### src/rtl/vc_dest_arbiter.sv
// Pops the VC0/VC1 FIFOs with weighted VC0 priority and routes each word by its
// destination bit into the D0/D1 FIFOs through a pop -> pend -> push pipeline.
module vc_dest_arbiter #(
  parameter int unsigned data_width = 6,
  parameter int unsigned dest_bit   = 4,
  parameter int unsigned vc0_weight = 4,
  parameter int unsigned cnt_width  = 8
) (
  input  logic                  clk,
  input  logic                  reset,
  input  logic                  init,
  input  logic [data_width-1:0] vc0_data,
  input  logic [data_width-1:0] vc1_data,
  input  logic                  vc0_empty,
  input  logic                  vc1_empty,
  input  logic                  d0_almost_full,
  input  logic                  d1_almost_full,
  input  logic                  d0_full,
  input  logic                  d1_full,
  output logic                  vc0_pop,
  output logic                  vc1_pop,
  output logic                  d0_push,
  output logic                  d1_push,
  output logic [data_width-1:0] d0_data,
  output logic [data_width-1:0] d1_data,
  output logic [cnt_width-1:0]  d0_count,
  output logic [cnt_width-1:0]  d1_count,
  output logic                  overflow_err,
  output logic                  idle
);

  localparam int unsigned burst_width = 4;
  localparam logic [burst_width-1:0] burst_max = burst_width'(vc0_weight);

  logic                   flush;
  logic                   pop_ok;
  logic                   pend_valid;
  logic                   pend_src;
  logic [burst_width-1:0] burst_cnt;
  logic [data_width-1:0]  word;

  assign flush = reset | ~init;

  // Destination is unknown at pop time, so both D FIFOs must have room.
  assign pop_ok  = ~flush & ~d0_almost_full & ~d1_almost_full & ~d0_full & ~d1_full;
  assign vc0_pop = pop_ok & ~vc0_empty & (vc1_empty | (burst_cnt < burst_max));
  assign vc1_pop = pop_ok & ~vc1_empty & ~vc0_pop;

  assign word = pend_src ? vc1_data : vc0_data;
  assign idle = ~pend_valid & ~d0_push & ~d1_push & vc0_empty & vc1_empty;

  // Consecutive VC0 grants while VC1 is waiting
  always_ff @(posedge clk) begin
    if (flush) begin
      burst_cnt <= '0;
    end else if (vc1_pop) begin
      burst_cnt <= '0;
    end else if (vc0_pop && !vc1_empty) begin
      if (burst_cnt != burst_max) burst_cnt <= burst_cnt + burst_width'(1);
    end else if (vc1_empty) begin
      burst_cnt <= '0;
    end
  end

  // Pend stage: remembers which VC will present data next cycle
  always_ff @(posedge clk) begin
    if (flush) begin
      pend_valid <= 1'b0;
      pend_src   <= 1'b0;
    end else begin
      pend_valid <= vc0_pop | vc1_pop;
      pend_src   <= vc1_pop;
    end
  end

  // Push stage: route by destination bit; unused data register holds
  always_ff @(posedge clk) begin
    if (flush) begin
      d0_push <= 1'b0;
      d1_push <= 1'b0;
      d0_data <= '0;
      d1_data <= '0;
    end else begin
      d0_push <= pend_valid & ~word[dest_bit];
      d1_push <= pend_valid & word[dest_bit];
      if (pend_valid && !word[dest_bit]) d0_data <= word;
      if (pend_valid && word[dest_bit])  d1_data <= word;
    end
  end

  // Forwarded-word counters and sticky overflow flag
  always_ff @(posedge clk) begin
    if (flush) begin
      d0_count     <= '0;
      d1_count     <= '0;
      overflow_err <= 1'b0;
    end else begin
      if (d0_push) d0_count <= d0_count + cnt_width'(1);
      if (d1_push) d1_count <= d1_count + cnt_width'(1);
      if ((d0_push && d0_full) || (d1_push && d1_full)) overflow_err <= 1'b1;
    end
  end

endmodule

### config.mk
export PLATFORM = asap7
export DESIGN_NAME = vc_dest_arbiter
export DESIGN_NICKNAME = d
export VERILOG_FILES = /design/src/rtl/vc_dest_arbiter.sv
export SDC_FILE = /design/constraint.sdc
export NUM_CORES = 1
export LEC_CHECK = 0
export ABC_AREA = 1
export ABC_CLOCK_PERIOD_IN_PS = 423
export BUFFER_PORTS_ARGS = -buffer_cell BUFx2_ASAP7_75t_R
export CAP_MARGIN = 25
export CORE_ASPECT_RATIO = 0.8
export CORE_MARGIN = 0.75
export CORE_UTILIZATION = 42
export CORNER = TC
export DETAILED_ROUTE_END_ITERATION = 10
export GPL_ROUTABILITY_DRIVEN = 0
export GPL_TIMING_DRIVEN = 0
export HOLD_SLACK_MARGIN = 12.0
export PLACE_DENSITY = 0.67
export SYNTH_ARGS = -nofsm -noshare
export SYNTH_HDL_FRONTEND = slang
export SYNTH_SLANG_ARGS = --single-unit
### constraint.sdc
# times in ps, capacitances in fF
create_clock -name clk -period 423 [get_ports clk]
set_input_delay 21.15 -clock clk [delete_from_list [all_inputs] [get_ports clk]]
set_output_delay 21.15 -clock clk [all_outputs]
set_load 5 [all_outputs]
### asap7_excerpts/config.mk
# Some lines of asap7/config.mk
# The design's config.mk overrides what is set with ?=.
export DONT_USE_CELLS          = *x1p*_ASAP7* *xp*_ASAP7*
export DONT_USE_CELLS          += SDF* ICG*
export MIN_ROUTING_LAYER       ?= M2
export MIN_CLK_ROUTING_LAYER   ?= M4
export MAX_ROUTING_LAYER       ?= M7
### asap7_excerpts/tech.lef
# Some lines of asap7/lef/asap7_tech_1x_201209.lef
LAYER M1
  TYPE ROUTING ;
  DIRECTION VERTICAL ;
  PITCH 0.036 ;
  WIDTH 0.018 ;
END M1
LAYER M2
  TYPE ROUTING ;
  DIRECTION HORIZONTAL ;
  WIDTH 0.018 ;
  PITCH 0.045 0.036 ;
END M2
LAYER M3
  TYPE ROUTING ;
  DIRECTION VERTICAL ;
  PITCH 0.036 ;
  WIDTH 0.018 ;
END M3
LAYER M4
  TYPE ROUTING ;
  DIRECTION HORIZONTAL ;
  PITCH 0.048 ;
  WIDTH 0.024 ;
END M4
LAYER M5
  TYPE ROUTING ;
  DIRECTION VERTICAL ;
  PITCH 0.048 ;
  WIDTH 0.024 ;
END M5
LAYER M6
  TYPE ROUTING ;
  DIRECTION HORIZONTAL ;
  PITCH 0.064 ;
  WIDTH 0.032 ;
END M6
LAYER M7
  TYPE ROUTING ;
  DIRECTION VERTICAL ;
  PITCH 0.064 ;
  WIDTH 0.032 ;
  TYPE ROUTING ;
  DIRECTION VERTICAL ;
END M7
# Some lines of asap7/lef/asap7sc7p5t_28_R_1x_220121a.lef
SITE asap7sc7p5t
  CLASS CORE ;
  SIZE 0.054 BY 0.270 ;
END asap7sc7p5t
### asap7_excerpts/setRC.tcl
# Some lines of asap7/setRC.tcl
# kohm/um and fF/um, for estimates until the routed wires are extracted.
set_layer_rc -layer M2 -resistance 4.62311E-02 -capacitance 1.84542E-01
set_layer_rc -layer M3 -resistance 3.63251E-02 -capacitance 1.53955E-01
set_layer_rc -layer M4 -resistance 2.03083E-02 -capacitance 1.89434E-01
set_layer_rc -layer M5 -resistance 1.93005E-02 -capacitance 1.71593E-01
set_layer_rc -layer M6 -resistance 1.18619E-02 -capacitance 1.76146E-01
set_layer_rc -layer M7 -resistance 1.25311E-02 -capacitance 1.47030E-01
set_wire_rc -signal -resistance 3.23151E-02 -capacitance 1.73323E-01
set_wire_rc -clock -resistance 5.13971E-02 -capacitance 1.44549E-01
### asap7_excerpts/cells.lib
/* Parts of the Liberty data used for synthesis and timing (excerpt, values as in the source).
   Cells: for some kinds of gate, the type with the most instances after synthesis (run 1). It also
   covers part of the worst setup path after synthesis (run 1). Some of that path's arcs have their
   delay table, with only the index points near the path's slews and loads. The other tables are
   samples, cut to their first index points. Units and nominal conditions, the same in each file,
   are given once. Everything else is left out. */
/* asap7/lib/NLDM/asap7sc7p5t_INVBUF_RVT_TT_nldm_220122.lib.gz */
library (asap7sc7p5t_INVBUF_RVT_TT_nldm_211120) {
  delay_model : table_lookup;
  capacitive_load_unit (1,ff);
  leakage_power_unit : "1pW";
  time_unit : "1ps";
  voltage_unit : "1V";
  nom_temperature : 25;
  nom_voltage : 0.7;
  operating_conditions (PVT_0P7V_25C) {
    process : 1;
    temperature : 25;
    voltage : 0.7;
  }
  cell (INVx1_ASAP7_75t_R) {
    area : 0.04374;
    leakage_power () {
      value : 51.1588;
    }
    pin (Y) {
      direction : output;
      function : "!A";
      max_capacitance : 46.08;
    }
    pin (A) {
      direction : input;
      capacitance : 0.619928;
    }
  }
}
/* asap7/lib/NLDM/asap7sc7p5t_SEQ_RVT_TT_nldm_220123.lib */
library (asap7sc7p5t_SEQ_RVT_TT_nldm_220123) {
  lu_table_template (delay_template_7x7) {
    variable_1 : input_net_transition;
    variable_2 : total_output_net_capacitance;
  }
  power_lut_template (passive_power_template_7x1) {
    variable_1 : input_transition_time;
  }
  cell (DFFHQNx1_ASAP7_75t_R) {
    area : 0.2916;
    leakage_power () {
      value : 229.737;
    }
    pin (QN) {
      direction : output;
      function : "IQN";
      max_capacitance : 46.08;
      timing () {
        related_pin : "CLK";
        timing_sense : non_unate;
        timing_type : rising_edge;
        cell_rise (delay_template_7x7) {
          index_1 ("5, 10");
          index_2 ("2.88, 5.76");
          values ( \
            "59.6949, 73.0025", \
            "61.4278, 74.7336" \
          );
        }
      }
    }
    pin (CLK) {
      direction : input;
      capacitance : 0.474736;
      internal_power () {
        when : "(!D * !QN)";
        fall_power (passive_power_template_7x1) {
          index_1 ("5, 10, 20");
          values ( \
            "0.573837, 0.570405, 0.564506" \
          );
        }
      }
    }
    pin (D) {
      direction : input;
      capacitance : 0.558822;
    }
    ff (IQN,IQNN) {
      clocked_on : "CLK";
      next_state : "!D";
    }
  }
}
/* asap7/lib/NLDM/asap7sc7p5t_SIMPLE_RVT_TT_nldm_211120.lib.gz */
library (asap7sc7p5t_SIMPLE_RVT_TT_nldm_211120) {
  lu_table_template (delay_template_7x7_x1) {
    variable_1 : input_net_transition;
    variable_2 : total_output_net_capacitance;
  }
  cell (AND3x1_ASAP7_75t_R) {
    area : 0.08748;
    pin (Y) {
      direction : output;
      function : "(A * B * C)";
      max_capacitance : 46.08;
      timing () {
        related_pin : "A";
        timing_sense : positive_unate;
        timing_type : combinational;
        cell_fall (delay_template_7x7_x1) {
          index_1 ("20, 40");
          index_2 ("0.72, 1.44");
          values ( \
            "18.9512, 21.6271", \
            "23.537, 26.3348" \
          );
        }
      }
    }
    pin (A) {
      direction : input;
      capacitance : 0.589755;
    }
    pin (B) {
      direction : input;
      capacitance : 0.553015;
    }
    pin (C) {
      direction : input;
      capacitance : 0.55229;
    }
  }
  cell (NAND2x1_ASAP7_75t_R) {
    area : 0.08748;
    leakage_power () {
      value : 91.2355;
    }
    pin (Y) {
      direction : output;
      function : "(!A) + (!B)";
      max_capacitance : 46.08;
    }
    pin (A) {
      direction : input;
      capacitance : 0.990183;
    }
    pin (B) {
      direction : input;
      capacitance : 0.990331;
    }
  }
  cell (NAND3x1_ASAP7_75t_R) {
    area : 0.16038;
    pin (Y) {
      direction : output;
      function : "(!A) + (!B) + (!C)";
      max_capacitance : 46.08;
      timing () {
        related_pin : "A";
        timing_sense : negative_unate;
        timing_type : combinational;
        cell_rise (delay_template_7x7_x1) {
          index_1 ("20, 40, 80");
          index_2 ("1.44, 2.88, 5.76");
          values ( \
            "18.0417, 23.9237, 35.6687", \
            "24.0707, 31.2752, 42.906", \
            "32.7135, 42.4809, 57.1738" \
          );
        }
      }
    }
    pin (A) {
      direction : input;
      capacitance : 1.29358;
    }
    pin (B) {
      direction : input;
      capacitance : 1.26033;
    }
    pin (C) {
      direction : input;
      capacitance : 1.208;
    }
  }
  cell (NOR2x1_ASAP7_75t_R) {
    area : 0.08748;
    leakage_power () {
      value : 82.0628;
    }
    pin (Y) {
      direction : output;
      function : "(!A * !B)";
      max_capacitance : 46.08;
      timing () {
        related_pin : "A";
        timing_sense : negative_unate;
        timing_type : combinational;
        cell_rise (delay_template_7x7_x1) {
          index_1 ("10, 20");
          index_2 ("0.72, 1.44");
          values ( \
            "11.0345, 13.9278", \
            "13.4771, 16.6966" \
          );
        }
      }
      timing () {
        related_pin : "B";
        timing_sense : negative_unate;
        timing_type : combinational;
        cell_fall (delay_template_7x7_x1) {
          index_1 ("40, 80");
          index_2 ("1.44, 2.88");
          values ( \
            "19.5744, 26.2043", \
            "25.9605, 35.1044" \
          );
        }
      }
    }
    pin (A) {
      direction : input;
      capacitance : 1.00136;
    }
    pin (B) {
      direction : input;
      capacitance : 1.01718;
    }
  }
  cell (OR3x1_ASAP7_75t_R) {
    area : 0.08748;
    leakage_power () {
      value : 98.7865;
    }
    pin (Y) {
      direction : output;
      function : "(A) + (B) + (C)";
      max_capacitance : 46.08;
    }
    pin (A) {
      direction : input;
      capacitance : 0.591509;
    }
    pin (B) {
      direction : input;
      capacitance : 0.553062;
    }
    pin (C) {
      direction : input;
      capacitance : 0.553348;
    }
  }
}
# Word level (Yosys, flattened, before mapping)

Index checks and enable logic that the tools add are counted.

Flip-flop bits (word level): 37
Logic and storage cells: 61

Reductions and logical operators: 11
Order comparisons: 1
$add $sub $neg: 3
Mux-type cells: 4
Equal/unequal tests: 2
Bitwise operators: 30

Operators with widths:

| kind                  | number |
|---|---|
| $add A8 B1 Y8 const B | 2 |
| $and A1 B1 Y1         | 14 |
| $not A1 Y1            | 13 |
| $mux W4               | 3 |
| $mux W6               | 1 |
| $logic_and A1 B1 Y1   | 5 |
| $add A4 B1 Y4 const B | 1 |
| $lt A4 B3 Y1 const B  | 1 |
| $ne A4 B3 Y1 const B  | 1 |
| $or A1 B1 Y1          | 3 |
| $logic_not A1 Y1      | 2 |
| $ne A2 B1 Y1 const B  | 1 |
| $reduce_and A2 Y1     | 1 |
| $reduce_bool A2 Y1    | 1 |
| $reduce_or A2 Y1      | 1 |
| $logic_or A1 B1 Y1    | 1 |

# Depth between registers and ports, before layout

Gate-level depths: netlist (run 1).

Depth after elaboration: 12
Gate-level depth with buffers: 6
Gate-level depth less buffers: 6

# Least setup slack after synthesis (run 1)

OpenSTA, ideal clock, no wires.

Path type: register to register
From: reg d1_push
To: reg d1_count[7]
Arrival time: 177.8 ps
Stages on the path, launching flop included: 6
Required time: 402.5 ps
Setup slack: 224.7 ps
Path buffers: 0
Path through: DFFHQNx1 -> NOR2x2 -> NAND3x1 -> NOR2x1 -> AND3x1 -> NOR2x1

RTL lines:

| what                   | line | source |
|---|---|---|
| start, declared        | 23   | `output logic d1_push,` |
| start signal, assigned | 85   | `d1_push <= pend_valid & word[dest_bit];` |
| end signal, assigned   | 99   | `if (d1_push) d1_count <= d1_count + cnt_width'(1);` |
| end, declared          | 27   | `output logic [cnt_width-1:0] d1_count,` |

# Worst setup path in the final report (run 1)

From: reg burst_cnt[2]
To: out vc0_pop

Word-level cells in the longest chain between the ends: 3

Ends and longest elaborated chain:

| what                   | line | source |
|---|---|---|
| start, declared        | 39   | `logic [burst_width-1:0] burst_cnt;` |
| start signal, assigned | 59   | `if (burst_cnt != burst_max) burst_cnt <= burst_cnt + burst_width'(1);` |
| $lt A4 B3 Y1           | 46   | `assign vc0_pop = pop_ok & ~vc0_empty & (vc1_empty \| (burst_cnt < burst_max));` |
| $or A1 B1 Y1           | 46   |  |
| $and A1 B1 Y1          | 46   |  |
| end, declared          | 20   | `output logic vc0_pop,` |

Every way passes these cells.

# Cells and area after synthesis (run 1), for the excerpt's cell types

Instances and area:

| cell type        | number | area of all instances (um2) |
|---|---|---|
| INVx1            | 42     | 1.837 |
| DFFHQNx1         | 36     | 10.498 |
| NOR2x1           | 21     | 1.837 |
| NAND2x1          | 15     | 1.312 |
| OR3x1            | 12     | 1.050 |
| AND3x1           | 10     | 0.875 |
| NAND3x1          | 4      | 0.642 |
| other types (19) | 67     | 7.509 |
| all cells        | 207    | 25.559 |

# Slew, load and delay along the worst setup path after synthesis (run 1)

OpenSTA, ideal clock, no wires.

Path type: register to register
Clock arrival at the launching flip-flop: 0.0 ps

Arcs:

| cell type | pins      | edges        | input transition (ps) | fanout | output load (fF) | arc delay (ps) |
|---|---|---|---|---|---|---|
| DFFHQNx1  | CLK -> QN | rise -> rise | 0.0                   | 4      | 3.55             | 61.1 |
| NOR2x2    | A -> Y    | rise -> fall | 42.7                  | 6      | 4.91             | 26.8 |
| NAND3x1   | A -> Y    | fall -> rise | 28.8                  | 4      | 3.87             | 31.2 |
| NOR2x1    | B -> Y    | rise -> fall | 48.4                  | 3      | 2.51             | 26.2 |
| AND3x1    | A -> Y    | fall -> fall | 28.2                  | 1      | 1.00             | 21.9 |
| NOR2x1    | A -> Y    | fall -> rise | 11.1                  | 1      | 0.56             | 10.7 |

Arrival time: 177.8 ps
Required time: 402.5 ps
Setup slack: 224.7 ps

==> results of run 1 <==
## final cells by class
cell class	instances	share of cell area, %
multi-input combinational	119	39.3
sequential	36	32.8
timing repair buffer	60	13.7
inverter	48	6.83
tap	50	4.55
clock buffer	8	1.96
buffer	4	0.956
## critical path: stages, from the launching register on
cell                  delay (ps)
DFFHQNx1_ASAP7_75t_R          62
OAI21x1_ASAP7_75t_R           33
NOR3x2_ASAP7_75t_R            34
BUFx2_ASAP7_75t_R             37
## metal layers
metal	routed length (um)	vias to the layer above
M7	0	-
M6	0	0
M5	21	0
M4	39	36
M3	178	95
M2	193	915
M1	-	777
## Yosys cell counts, drive strengths merged
| cell | count |
|---|---|
| AND2 | 4 |
| AND3 | 10 |
| AND5 | 1 |
| AO21 | 10 |
| AO22 | 1 |
| AOI21 | 11 |
| AOI211 | 2 |
| BUF | 4 |
| DFFHQN | 36 |
| INV | 48 |
| NAND2 | 18 |
| NAND3 | 5 |
| NOR2 | 25 |
| NOR3 | 2 |
| OA21 | 9 |
| OA211 | 1 |
| OAI21 | 6 |
| OR2 | 1 |
| OR3 | 12 |
| XOR2 | 1 |
## through the flow
| stage | worst slack (ps) | cells | instance area (um2) | utilization, % |
|---|---|---|---|---|
| floorplan | 225 | 207 | 25.6 | - |
| global placement | 212 | 311 | 31.0 | 52.7 |
| detailed placement | 211 | 311 | 31.0 | 52.7 |
| CTS | 182 | 325 | 32.0 | 54.6 |
| global route | 173 | 325 | 32.0 | 54.6 |
| finish | 183 | 325 | 32.0 | 54.6 |
## flip-flops by register name, indices dropped and copies added (netlist names)
signal and cells:
pend_src 1, d0_data 6, d1_push 1, pend_valid 1
d0_count 8, d1_count 8, d1_data 6, overflow_err 1
burst_cnt 3, d0_push 1
## where the power goes
part	internal (mW)	leakage, nW	total [mW]	switching (mW)
Clock	0.0209	0.614	0.0525	0.0315
Sequential	0.100	7.87	0.100	0.0000859
Combinational	0.00569	19.7	0.0139	0.00823
Total	0.127	28.1	0.167	0.0399
## what timing repair did
action,CTS,global route
endpoints found under the hold margin,7,0
gates resized for setup,0,0
hold buffers,6,0
setup endpoints to repair,0,0
## logic make-up (layout without fill, tap and decap cells)
logic type                after synthesis  after routing
buffers and inverters                  52            120
AOI/OAI and AO/OA                      40             40
DFF                                    36             36
and+or+nand+nor                        78             78
xor gates and xnor gates                1              1
## worst paths after layout
kind	endpoint	slack [ps]	cells past startpoint
worst max-delay path	vc0_pop	183	3
worst min-delay path	pend_valid	14	4
worst max register to register	d1_count[7]	210	5
worst min register to register	d0_data[4]	61	2
==> run_summary.xml, run 1 <==
<?xml version="1.0" encoding="UTF-8"?>
<metrics>
  <group name="outcome">
    <metric name="status" unit="">finished clean</metric>
  </group>
  <group name="final_layout">
    <metric name="antennaDiodeCount" unit="">0</metric>
    <metric name="layout-drive-gt1-share" unit="%">37.5</metric>
    <metric name="area_growth" unit="%">25.3</metric>
    <metric name="final_cell_mix" unit="">BUFx2_ASAP7_75t_R (70), INVx1_ASAP7_75t_R (42), DFFHQNx1_ASAP7_75t_R (36), NOR2x1_ASAP7_75t_R (21), NAND2x1_ASAP7_75t_R (15)</metric>
    <metric name="multi_input_area" unit="um2">12.6</metric>
    <metric name="nets" unit="">295</metric>
    <metric name="layout_commonest_cell" unit="">BUFx2_ASAP7_75t_R</metric>
    <metric name="seq_area" unit="um2">10.5</metric>
    <metric name="nFillCells" unit="">354</metric>
  </group>
  <group name="floorplan">
    <metric name="placeableCoreArea" unit="um2">58.7</metric>
    <metric name="top_level_ports" unit="">55</metric>
    <metric name="initial_core_util" unit="%">43.6</metric>
    <metric name="die-width" unit="um">10.2</metric>
    <metric name="placementRows" unit="">25</metric>
    <metric name="die-area" unit="um2">86.6</metric>
    <metric name="die_height" unit="um">8.48</metric>
  </group>
  <group name="power_and_ir_drop">
    <metric name="power.density_cell_area" unit="mW/mm2">5200</metric>
    <metric name="vdd_ir_drop_max" unit="uV">1200</metric>
    <metric name="standby_leakage_power" unit="nW">28.1</metric>
    <metric name="totalPowerFinal" unit="mW">0.167</metric>
  </group>
  <group name="route">
    <metric name="detail_route.first_pass.iterations" unit="">3</metric>
    <metric name="routed_wirelength" unit="um">433</metric>
    <metric name="remaining_antenna_violation_count" unit="">0</metric>
    <metric name="drc_markers" unit="">0</metric>
    <metric name="first_iter_violations" unit="">40</metric>
    <metric name="vias" unit="">1823</metric>
    <metric name="post_dr_wirelength_cell" unit="um">1.33</metric>
    <metric name="viasPerCell" unit="">5.61</metric>
  </group>
  <group name="sta">
    <metric name="fmax" unit="MHz">4160</metric>
    <metric name="final-max-slew-violation-count" unit="">0</metric>
    <metric name="skew" unit="ps">3.89</metric>
    <metric name="maxSlewHeadroom" unit="%">79.1</metric>
    <metric name="report.final.hold_viol_count" unit="">0</metric>
    <metric name="setup_tns" unit="ps">0</metric>
    <metric name="post-route-period-util" unit="%">56.8</metric>
    <metric name="period_minus_slack" unit="ps">240</metric>
    <metric name="timing.final.setup_violations" unit="">0</metric>
    <metric name="hold-worst-slack" unit="ps">13.7</metric>
    <metric name="grt_setup_unrepaired" unit="">no</metric>
    <metric name="tightest_slew" unit="ps">66.8</metric>
  </group>
  <group name="synth">
    <metric name="sequential_to_total_area_share_from_yosys_stat" unit="%">41.1</metric>
    <metric name="synthesis.instances" unit="">207</metric>
    <metric name="synth_warnings" unit="">1</metric>
    <metric name="synth_area" unit="um2">25.6</metric>
    <metric name="synth.area.top_cells" unit="">DFFHQNx1_ASAP7_75t_R (41%), INVx1_ASAP7_75t_R (7.2%), NOR2x1_ASAP7_75t_R (7.2%)</metric>
    <metric name="synth_comb_area_leader" unit="">simple AND/OR/NAND/NOR gates</metric>
    <metric name="area_fraction_in_compound_gates_after_synthesis" unit="%">17.1</metric>
    <metric name="synthSimpleGateAreaFrac" unit="%">31.4</metric>
    <metric name="synth_xor_xnor_area_share" unit="%">0.627</metric>
    <metric name="post_synth_net_total" unit="">228</metric>
    <metric name="post-synth-top-area-fraction" unit="%">41.1</metric>
    <metric name="average_cell_area_after_synthesis" unit="um2">0.123</metric>
    <metric name="yosys_register_bits" unit="">36</metric>
    <metric name="post-synth-top-area-cell" unit="">DFFHQNx1_ASAP7_75t_R</metric>
    <metric name="synthDistinctLibCells" unit="">26</metric>
    <metric name="post_synth_fa_ha_maj_area_fraction" unit="%">0</metric>
  </group>
  <group name="global_route">
    <metric name="grt_pass1_wl" unit="um">700</metric>
    <metric name="busiest_layer" unit="">M2</metric>
    <metric name="grt_util_all_layers" unit="%">6.60</metric>
    <metric name="grt_pass1_vias" unit="">1767</metric>
    <metric name="global_route.overflow_total" unit="">0</metric>
    <metric name="gr-usage-m3" unit="%">11.3</metric>
    <metric name="grt_util_m2" unit="%">15.9</metric>
    <metric name="groute.layer.m4.usage" unit="%">2.56</metric>
    <metric name="grt_start_max_net_pins" unit="">11</metric>
  </group>
  <group name="place">
    <metric name="place.detailed.hpwl" unit="um">349</metric>
    <metric name="port-buffer-count" unit="">54</metric>
  </group>
  <group name="clock_network">
    <metric name="postCtsSetupBuffers" unit="">0</metric>
    <metric name="clock_tree.buffer_depth" unit="">2</metric>
    <metric name="clock-sinks" unit="">36</metric>
    <metric name="clock-root-buffer" unit="">BUFx2_ASAP7_75t_R</metric>
    <metric name="cts.clk_slew.worst_paths" unit="ps">31</metric>
    <metric name="tritoncts.num_buffers" unit="">5</metric>
    <metric name="htreeDepth" unit="">2</metric>
    <metric name="cts_tree" unit="">done</metric>
    <metric name="clkLatencyLatePin" unit="ps">51</metric>
  </group>
  <group name="setup_path">
    <metric name="reg2reg_from" unit="">d1_push</metric>
    <metric name="worst-path-max-fanout" unit="">5</metric>
    <metric name="setup.worst_path.class" unit="">register to output pin</metric>
    <metric name="cp.required" unit="ps">402</metric>
    <metric name="crit_start" unit="">burst_cnt[2]</metric>
    <metric name="crit_path_end_kind" unit="">output pin</metric>
    <metric name="critical_path.startpoint_type" unit="">register</metric>
    <metric name="crit_arrival" unit="ps">219</metric>
  </group>
  <group name="hold_path">
    <metric name="startpoint_of_the_lowest_slack_hold_path" unit="">vc0_empty</metric>
    <metric name="min-delay-path-class" unit="">primary input to register</metric>
  </group>
  <group name="job">
    <metric name="max_cap_viol_count" unit="">0</metric>
  </group>
</metrics>
(Power assumes the default switching activity.)
==> run 2: changes to the inputs <==
ABC_CLOCK_PERIOD_IN_PS = 240   (was 423)
clock period = 240 ps   (was 423 ps; I/O delays follow)
==> run 2 against run 1 <==
Against the previous run:
- worst setup slack worse by 170 ps
- hold slack got worse by 0.58 ps
- sequential share of layout area is 1.3 points lower
- total power increased by 79%
- count of clock-buffer cells in the layout stayed put
- cell count grew 5.2%
- non-clock buffer count grew 17
- critical path depth up 5
- register-to-register slack lost 200 ps
- critical endpoint is now d0_data[5]
- highest routed layer unchanged
==> run_summary.xml, run 2 (synthesis results as in run 1) <==
<?xml version="1.0" encoding="UTF-8"?>
<metrics>
  <group name="outcome">
    <metric name="status" unit="">finished clean</metric>
  </group>
  <group name="route">
    <metric name="top_signal_layer_used" unit="">M5</metric>
    <metric name="detail_route.wirelength.m2" unit="um">199</metric>
    <metric name="routed_wirelength" unit="um">452</metric>
    <metric name="drc_markers" unit="">0</metric>
    <metric name="remaining_antenna_violation_count" unit="">0</metric>
    <metric name="first_iter_violations" unit="">33</metric>
    <metric name="viasPerCell" unit="">5.57</metric>
    <metric name="vias" unit="">1905</metric>
    <metric name="detail_route.first_pass.iterations" unit="">2</metric>
    <metric name="dr_wl_m3" unit="um">191</metric>
    <metric name="post_dr_wirelength_cell" unit="um">1.32</metric>
    <metric name="detailroute.wirelength.m4" unit="um">38</metric>
  </group>
  <group name="setup_path">
    <metric name="cp.required" unit="ps">284</metric>
    <metric name="crit_path_end_kind" unit="">register</metric>
    <metric name="setup.worst_path.class" unit="">register to register</metric>
    <metric name="critical_path.startpoint_type" unit="">register</metric>
    <metric name="crit_start" unit="">pend_src</metric>
    <metric name="reg2reg_from" unit="">pend_src</metric>
    <metric name="crit_arrival" unit="ps">273</metric>
    <metric name="worst-path-max-fanout" unit="">6</metric>
  </group>
  <group name="final_layout">
    <metric name="antennaDiodeCount" unit="">0</metric>
    <metric name="biggest_registers_after_layout" unit="">d0_count x8, d1_count x8</metric>
    <metric name="area_growth" unit="%">30.3</metric>
    <metric name="layout-drive-gt1-share" unit="%">41.1</metric>
    <metric name="design_area" unit="um2">33.3</metric>
    <metric name="nets" unit="">312</metric>
    <metric name="layout_commonest_cell" unit="">BUFx2_ASAP7_75t_R</metric>
    <metric name="final_cell_mix" unit="">BUFx2_ASAP7_75t_R (85), INVx1_ASAP7_75t_R (42), DFFHQNx1_ASAP7_75t_R (36), NOR2x1_ASAP7_75t_R (21), NAND2x1_ASAP7_75t_R (15)</metric>
  </group>
  <group name="place">
    <metric name="place.detailed.hpwl" unit="um">349</metric>
    <metric name="placed_area" unit="um2">31.0</metric>
    <metric name="port-buffer-count" unit="">54</metric>
  </group>
  <group name="power_and_ir_drop">
    <metric name="power.density_cell_area" unit="mW/mm2">8940</metric>
    <metric name="switchingPower" unit="mW">0.0714</metric>
    <metric name="standby_leakage_power" unit="nW">29.6</metric>
    <metric name="p_int" unit="mW">0.226</metric>
    <metric name="power_switching_share" unit="%">24.0</metric>
    <metric name="vdd_ir_drop_max" unit="uV">2120</metric>
    <metric name="clockPowerShare" unit="%">31.1</metric>
    <metric name="p_seq_share" unit="%">59.3</metric>
    <metric name="comb_power_share" unit="%">9.6</metric>
  </group>
  <group name="sta">
    <metric name="hold-worst-slack" unit="ps">13.1</metric>
    <metric name="skew" unit="ps">3.89</metric>
    <metric name="tightest_slew" unit="ps">66.6</metric>
    <metric name="report.final.hold_viol_count" unit="">0</metric>
    <metric name="final-max-slew-violation-count" unit="">0</metric>
    <metric name="fmax" unit="MHz">4370</metric>
    <metric name="period_minus_slack" unit="ps">229</metric>
    <metric name="maxSlewHeadroom" unit="%">79.2</metric>
    <metric name="post-route-period-util" unit="%">95.3</metric>
    <metric name="timing.final.setup_violations" unit="">0</metric>
  </group>
  <group name="clock_network">
    <metric name="htreeDepth" unit="">2</metric>
    <metric name="clock_tree.buffer_depth" unit="">2</metric>
    <metric name="cts_tree" unit="">done</metric>
    <metric name="clock-sinks" unit="">36</metric>
    <metric name="clkLatencyLatePin" unit="ps">51</metric>
    <metric name="tritoncts.num_buffers" unit="">5</metric>
    <metric name="clock-root-buffer" unit="">BUFx2_ASAP7_75t_R</metric>
    <metric name="cts.clk_slew.worst_paths" unit="ps">32</metric>
  </group>
  <group name="hold_path">
    <metric name="startpoint_of_the_lowest_slack_hold_path" unit="">vc1_empty</metric>
    <metric name="min-delay-path-class" unit="">primary input to register</metric>
  </group>
  <group name="floorplan">
    <metric name="die-width" unit="um">10.2</metric>
    <metric name="die-area" unit="um2">86.6</metric>
    <metric name="top_level_ports" unit="">55</metric>
    <metric name="die_height" unit="um">8.48</metric>
    <metric name="initial_core_util" unit="%">43.6</metric>
    <metric name="placementRows" unit="">25</metric>
    <metric name="placeableCoreArea" unit="um2">58.7</metric>
  </group>
  <group name="global_route">
    <metric name="grt_start_max_net_pins" unit="">11</metric>
    <metric name="grt_pass1_vias" unit="">1836</metric>
    <metric name="grt_util_all_layers" unit="%">6.80</metric>
    <metric name="grt_pass1_wl" unit="um">725</metric>
    <metric name="global_route.overflow_total" unit="">0</metric>
  </group>
  <group name="job">
    <metric name="max_cap_viol_count" unit="">0</metric>
  </group>
</metrics>
[run 2: cell types whose count changed in the layout (fill, tap and decap cells not counted), sizes merged]
cell	change
BUF	+17
[run 2: cell type report]
class / instances / area [um2]
fill: 354 / 25.4
multi-input combinational: 119 / 12.6
sequential: 36 / 10.5
timing repair buffer: 77 / 5.64
inverter: 48 / 2.20
tap: 50 / 1.46
clock buffer: 8 / 0.627
buffer: 4 / 0.306
[run 2: worst paths after layout]
kind / endpoint / slack, ps / cells after the start
hold reg to reg: d0_data[4] / 61 / 2
hold / removal: pend_src / 13 / 4
setup / recovery: d0_data[5] / 11 / 8
setup reg to reg: d0_data[5] / 11 / 8
[run 2: timing repair]
item                                    4_1_cts  5_1_grt
endpoints found under the setup margin        0        2
gates resized for setup                       0        1
hold buffers                                 20        1
endpoints found under the hold margin        17        2
setup buffers                                 0        2
[run 2: worst max-delay path, cell delays in order (launching register included)]
cell and delay (ps):
DFFHQNx1_ASAP7_75t_R 66, NAND2x1_ASAP7_75t_R 23, OAI21x1_ASAP7_75t_R 16, BUFx2_ASAP7_75t_R 26, NOR2x2_ASAP7_75t_R 16, INVx3_ASAP7_75t_R 14, OR3x1_ASAP7_75t_R 31, NAND2x1_ASAP7_75t_R 11
BUFx2_ASAP7_75t_R 18
[run 2: layer usage]
| layer | vias up | track usage, % |
|---|---|---|
| M5 | 0 | 2.77 |
| M1 | 811 | - |
| M3 | 87 | 11.9 |
| M7 | - | 0 |
| M6 | 0 | 0 |
| M4 | 35 | 2.56 |
| M2 | 972 | 16.2 |
[run 2: power groups by stage]
stage | logic, mW | clock network [mW] | registers (mW)
floorplan | 0.0144 | 0 | 0.184
global placement | 0.0234 | 0 | 0.184
finish | 0.0287 | 0.0926 | 0.176
CTS | 0.0286 | 0.0941 | 0.176
detailed placement | 0.0234 | 0 | 0.184
global route | 0.0305 | 0.0987 | 0.176
[run 2: per-stage QoR]
stage	utilization [%]	cells	setup TNS [ps]	power [mW]	setup slack [ps]
floorplan	-	207	0	0.199	41.7
global placement	52.7	311	0	0.208	28.8
detailed placement	52.7	311	0	0.208	27.6
CTS	56.3	339	0	0.299	3.94
global route	56.7	342	-0.365	0.306	-0.365
finish	56.7	342	0	0.298	11.3
==> run 3: changes to the inputs <==
ABC_AREA = unset   (was 1)
CORE_MARGIN = unset   (was 0.75)
PLACE_DENSITY = 0.68   (was 0.67)
==> run 3 against run 2 <==
Against the previous run:
- via count shrank 0.21%
- worst setup slack got worse by 6.1 ps
- count of clock-buffer cells in the layout shrank 1
- routed wire length grew 5.5%
- sequential share of layout area grew 0.64 points
- hold slack better by 3.6 ps
- total power increased by 2.5%
- die area grew 3.7%
- flip-flop and latch count unchanged
- largest power group unchanged
- clock power up 4.9%
- fmax fell by 2.6%
- final area down 1.8%
- critical endpoint is now d1_count[7]
==> run_summary.xml, run 3 <==
<?xml version="1.0" encoding="UTF-8"?>
<metrics>
  <group name="outcome">
    <metric name="status" unit="">finished clean</metric>
  </group>
  <group name="place">
    <metric name="placed_area" unit="um2">28.8</metric>
    <metric name="placement.setup.worst_slack" unit="ps">3.91</metric>
    <metric name="port-buffer-count" unit="">54</metric>
    <metric name="place.detailed.hpwl" unit="um">337</metric>
  </group>
  <group name="clock_network">
    <metric name="clock-sinks" unit="">36</metric>
    <metric name="tritoncts.num_buffers" unit="">5</metric>
    <metric name="clkLatencyLatePin" unit="ps">53</metric>
    <metric name="cts.clk_slew.worst_paths" unit="ps">33</metric>
    <metric name="htreeDepth" unit="">2</metric>
    <metric name="clock_tree.buffer_depth" unit="">2</metric>
    <metric name="cts_tree" unit="">done</metric>
    <metric name="clock-root-buffer" unit="">BUFx2_ASAP7_75t_R</metric>
  </group>
  <group name="synth">
    <metric name="synthDistinctLibCells" unit="">28</metric>
    <metric name="yosys_register_bits" unit="">36</metric>
    <metric name="post-synth-top-count-cell" unit="">INVx1_ASAP7_75t_R</metric>
    <metric name="synth.area.top_cells" unit="">DFFHQNx1_ASAP7_75t_R (45%), INVx1_ASAP7_75t_R (7.3%), AND3x1_ASAP7_75t_R (4.5%)</metric>
    <metric name="synth_top_flop_cell" unit="">DFFHQNx1_ASAP7_75t_R</metric>
    <metric name="synthArstFlopShare" unit="%">0</metric>
    <metric name="synth_warnings" unit="">1</metric>
    <metric name="sequential_to_total_area_share_from_yosys_stat" unit="%">44.8</metric>
    <metric name="synth_area" unit="um2">23.4</metric>
    <metric name="synthesis.instances" unit="">178</metric>
    <metric name="post-synth-top-area-cell" unit="">DFFHQNx1_ASAP7_75t_R</metric>
    <metric name="average_cell_area_after_synthesis" unit="um2">0.132</metric>
    <metric name="post_synth_net_total" unit="">199</metric>
    <metric name="yosys-top-cells-count" unit="">INVx1_ASAP7_75t_R (39), DFFHQNx1_ASAP7_75t_R (36), AND3x1_ASAP7_75t_R (12), AND2x2_ASAP7_75t_R (10), NAND2x1_ASAP7_75t_R (9)</metric>
    <metric name="post-synth-top-area-fraction" unit="%">44.8</metric>
  </group>
  <group name="sta">
    <metric name="layout_setup_ws" unit="ps">5.22</metric>
    <metric name="period_minus_slack" unit="ps">235</metric>
    <metric name="maxSlewHeadroom" unit="%">71.8</metric>
    <metric name="fmax" unit="MHz">4260</metric>
    <metric name="timing.final.setup_violations" unit="">0</metric>
    <metric name="report.final.hold_viol_count" unit="">0</metric>
    <metric name="tightest_slew" unit="ps">90.1</metric>
    <metric name="post-route-period-util" unit="%">97.8</metric>
    <metric name="grt_setup_unrepaired" unit="">no</metric>
    <metric name="setup_tns" unit="ps">0</metric>
    <metric name="final-max-slew-violation-count" unit="">0</metric>
    <metric name="hold-worst-slack" unit="ps">16.8</metric>
    <metric name="skew" unit="ps">4.85</metric>
  </group>
  <group name="setup_path">
    <metric name="timing.rr.end" unit="">d1_count[7]</metric>
    <metric name="critical_path.slowest_cell" unit="">DFFHQNx1_ASAP7_75t_R</metric>
    <metric name="crit_path_end_kind" unit="">register</metric>
    <metric name="reg2reg_from" unit="">d1_push</metric>
    <metric name="critical_path.startpoint_type" unit="">register</metric>
    <metric name="worst-path-max-fanout" unit="">5</metric>
    <metric name="crit_start" unit="">d1_push</metric>
    <metric name="crit_path_cell_trace" unit="">OR4x1 &gt; OR5x1 &gt; XNOR2x1 &gt; AND2x4</metric>
    <metric name="r2r_cells" unit="">4</metric>
    <metric name="setup.worst_path.class" unit="">register to register</metric>
    <metric name="crit_arrival" unit="ps">279</metric>
    <metric name="critical_path.max_stage_delay" unit="ps">71</metric>
    <metric name="worstSetupEndpoint" unit="">d1_count[7]</metric>
    <metric name="cp.required" unit="ps">285</metric>
    <metric name="r2r_setup_slk" unit="ps">5</metric>
  </group>
  <group name="route">
    <metric name="post_dr_wirelength_cell" unit="um">1.44</metric>
    <metric name="routed_wirelength" unit="um">477</metric>
    <metric name="detail_route.first_pass.iterations" unit="">2</metric>
    <metric name="drc_markers" unit="">0</metric>
    <metric name="viasPerCell" unit="">5.74</metric>
    <metric name="remaining_antenna_violation_count" unit="">0</metric>
    <metric name="vias" unit="">1901</metric>
    <metric name="first_iter_violations" unit="">2</metric>
  </group>
  <group name="power_and_ir_drop">
    <metric name="standby_leakage_power" unit="nW">31.2</metric>
    <metric name="power.density_cell_area" unit="mW/mm2">9340</metric>
    <metric name="p_seq_share" unit="%">57.8</metric>
    <metric name="switchingPower" unit="mW">0.0747</metric>
    <metric name="power_switching_share" unit="%">24.5</metric>
    <metric name="comb_power_share" unit="%">10.4</metric>
    <metric name="p_int" unit="mW">0.231</metric>
    <metric name="vdd_ir_drop_max" unit="uV">2240</metric>
    <metric name="clockPowerShare" unit="%">31.8</metric>
  </group>
  <group name="global_route">
    <metric name="global_route.overflow_total" unit="">0</metric>
    <metric name="grt_start_max_net_pins" unit="">12</metric>
    <metric name="grt_pass1_vias" unit="">1800</metric>
    <metric name="grt_pass1_wl" unit="um">774</metric>
    <metric name="grt_util_all_layers" unit="%">6.81</metric>
  </group>
  <group name="floorplan">
    <metric name="die_height" unit="um">8.68</metric>
    <metric name="die-area" unit="um2">89.8</metric>
    <metric name="initial_core_util" unit="%">43.5</metric>
    <metric name="placeableCoreArea" unit="um2">53.9</metric>
    <metric name="top_level_ports" unit="">55</metric>
    <metric name="die-width" unit="um">10.4</metric>
    <metric name="placementRows" unit="">24</metric>
  </group>
  <group name="job">
    <metric name="max_cap_viol_count" unit="">0</metric>
  </group>
  <group name="final_layout">
    <metric name="area_growth" unit="%">39.5</metric>
    <metric name="layout-drive-gt1-share" unit="%">49.5</metric>
    <metric name="nets" unit="">303</metric>
    <metric name="biggest_registers_after_layout" unit="">d0_count x8, d1_count x8</metric>
    <metric name="final_cell_mix" unit="">BUFx2_ASAP7_75t_R (100), INVx1_ASAP7_75t_R (39), DFFHQNx1_ASAP7_75t_R (35), AND3x1_ASAP7_75t_R (12), AND2x2_ASAP7_75t_R (10)</metric>
    <metric name="antennaDiodeCount" unit="">0</metric>
    <metric name="layout_commonest_cell" unit="">BUFx2_ASAP7_75t_R</metric>
    <metric name="design_area" unit="um2">32.7</metric>
    <metric name="postLayoutCoreUtil" unit="%">60.7</metric>
  </group>
  <group name="hold_path">
    <metric name="min-delay-path-class" unit="">primary input to register</metric>
  </group>
</metrics>
## run 3: worst min-delay path by stage
| stage | start | slack [ps] | cells after the start | to |
|---|---|---|---|---|
| floorplan | init | 15 | 1 | d0_count[0] |
| global placement | init | 37 | 2 | d0_count[0] |
| CTS | vc0_empty | 12 | 4 | pend_valid |
| detailed placement | init | 37 | 2 | d1_count[0] |
| finish | d0_full | 17 | 4 | overflow_err |
| global route | d0_full | 12 | 4 | overflow_err |
## run 3: timing repair
item	CTS	global route
gates resized for setup	0	3
setup endpoints to repair	2	15
hold endpoints to repair	19	1
setup buffers	2	3
gates cloned	0	0
hold buffers	37	1
pin swaps	0	0
## run 3: kinds of logic after synthesis
family | after synthesis | share of synthesized area (%)
and+or+nand+nor | 57 | 23.6
buffers and inverters | 44 | 8.77
DFF | 36 | 44.8
AOI/OAI and AO/OA | 34 | 17.9
xor gates and xnor gates | 7 | 4.92
## run 3: final cells by class
| class | count | area [um2] |
|---|---|---|
| clock buffers | 7 | 0.598 |
| flip-flops and latches | 36 | 10.5 |
| fillers | 288 | 21.2 |
| well taps | 48 | 1.40 |
| multi-input cells | 98 | 10.9 |
| inverters | 40 | 1.76 |
| plain buffers | 4 | 0.292 |
| repair buffers | 97 | 7.16 |
| clock inverters | 1 | 0.0729 |
## run 3: power groups by stage
stage,Combinational [mW],Sequential (mW),Clock (mW)
after floorplan,0.0132,0.184,0
after global placement,0.0222,0.184,0
after detailed placement,0.0223,0.184,0
after CTS,0.0309,0.176,0.100
after global routing,0.0331,0.176,0.106
final,0.0318,0.176,0.0971
## run 3: worst max-delay path, delay by kind of cell (launching register included)
kind,cells,cell delay [ps]
AND/OR/NAND/NOR,3,138
flip-flops,1,71
XOR/XNOR,1,17
## run 3: through the flow
stage,std cells,power [mW]
floorplan,178,0.198
global placement,280,0.207
detailed placement,280,0.207
CTS,327,0.307
global route,331,0.315
finish,331,0.305
## run 3: layer usage
metal	track usage (%)	wire length (um)	vias up
M7	0	0	-
M6	0	0	0
M5	4.46	43	2
M4	2.88	37	52
M3	11.9	216	94
M2	14.5	180	963
M1	-	-	790
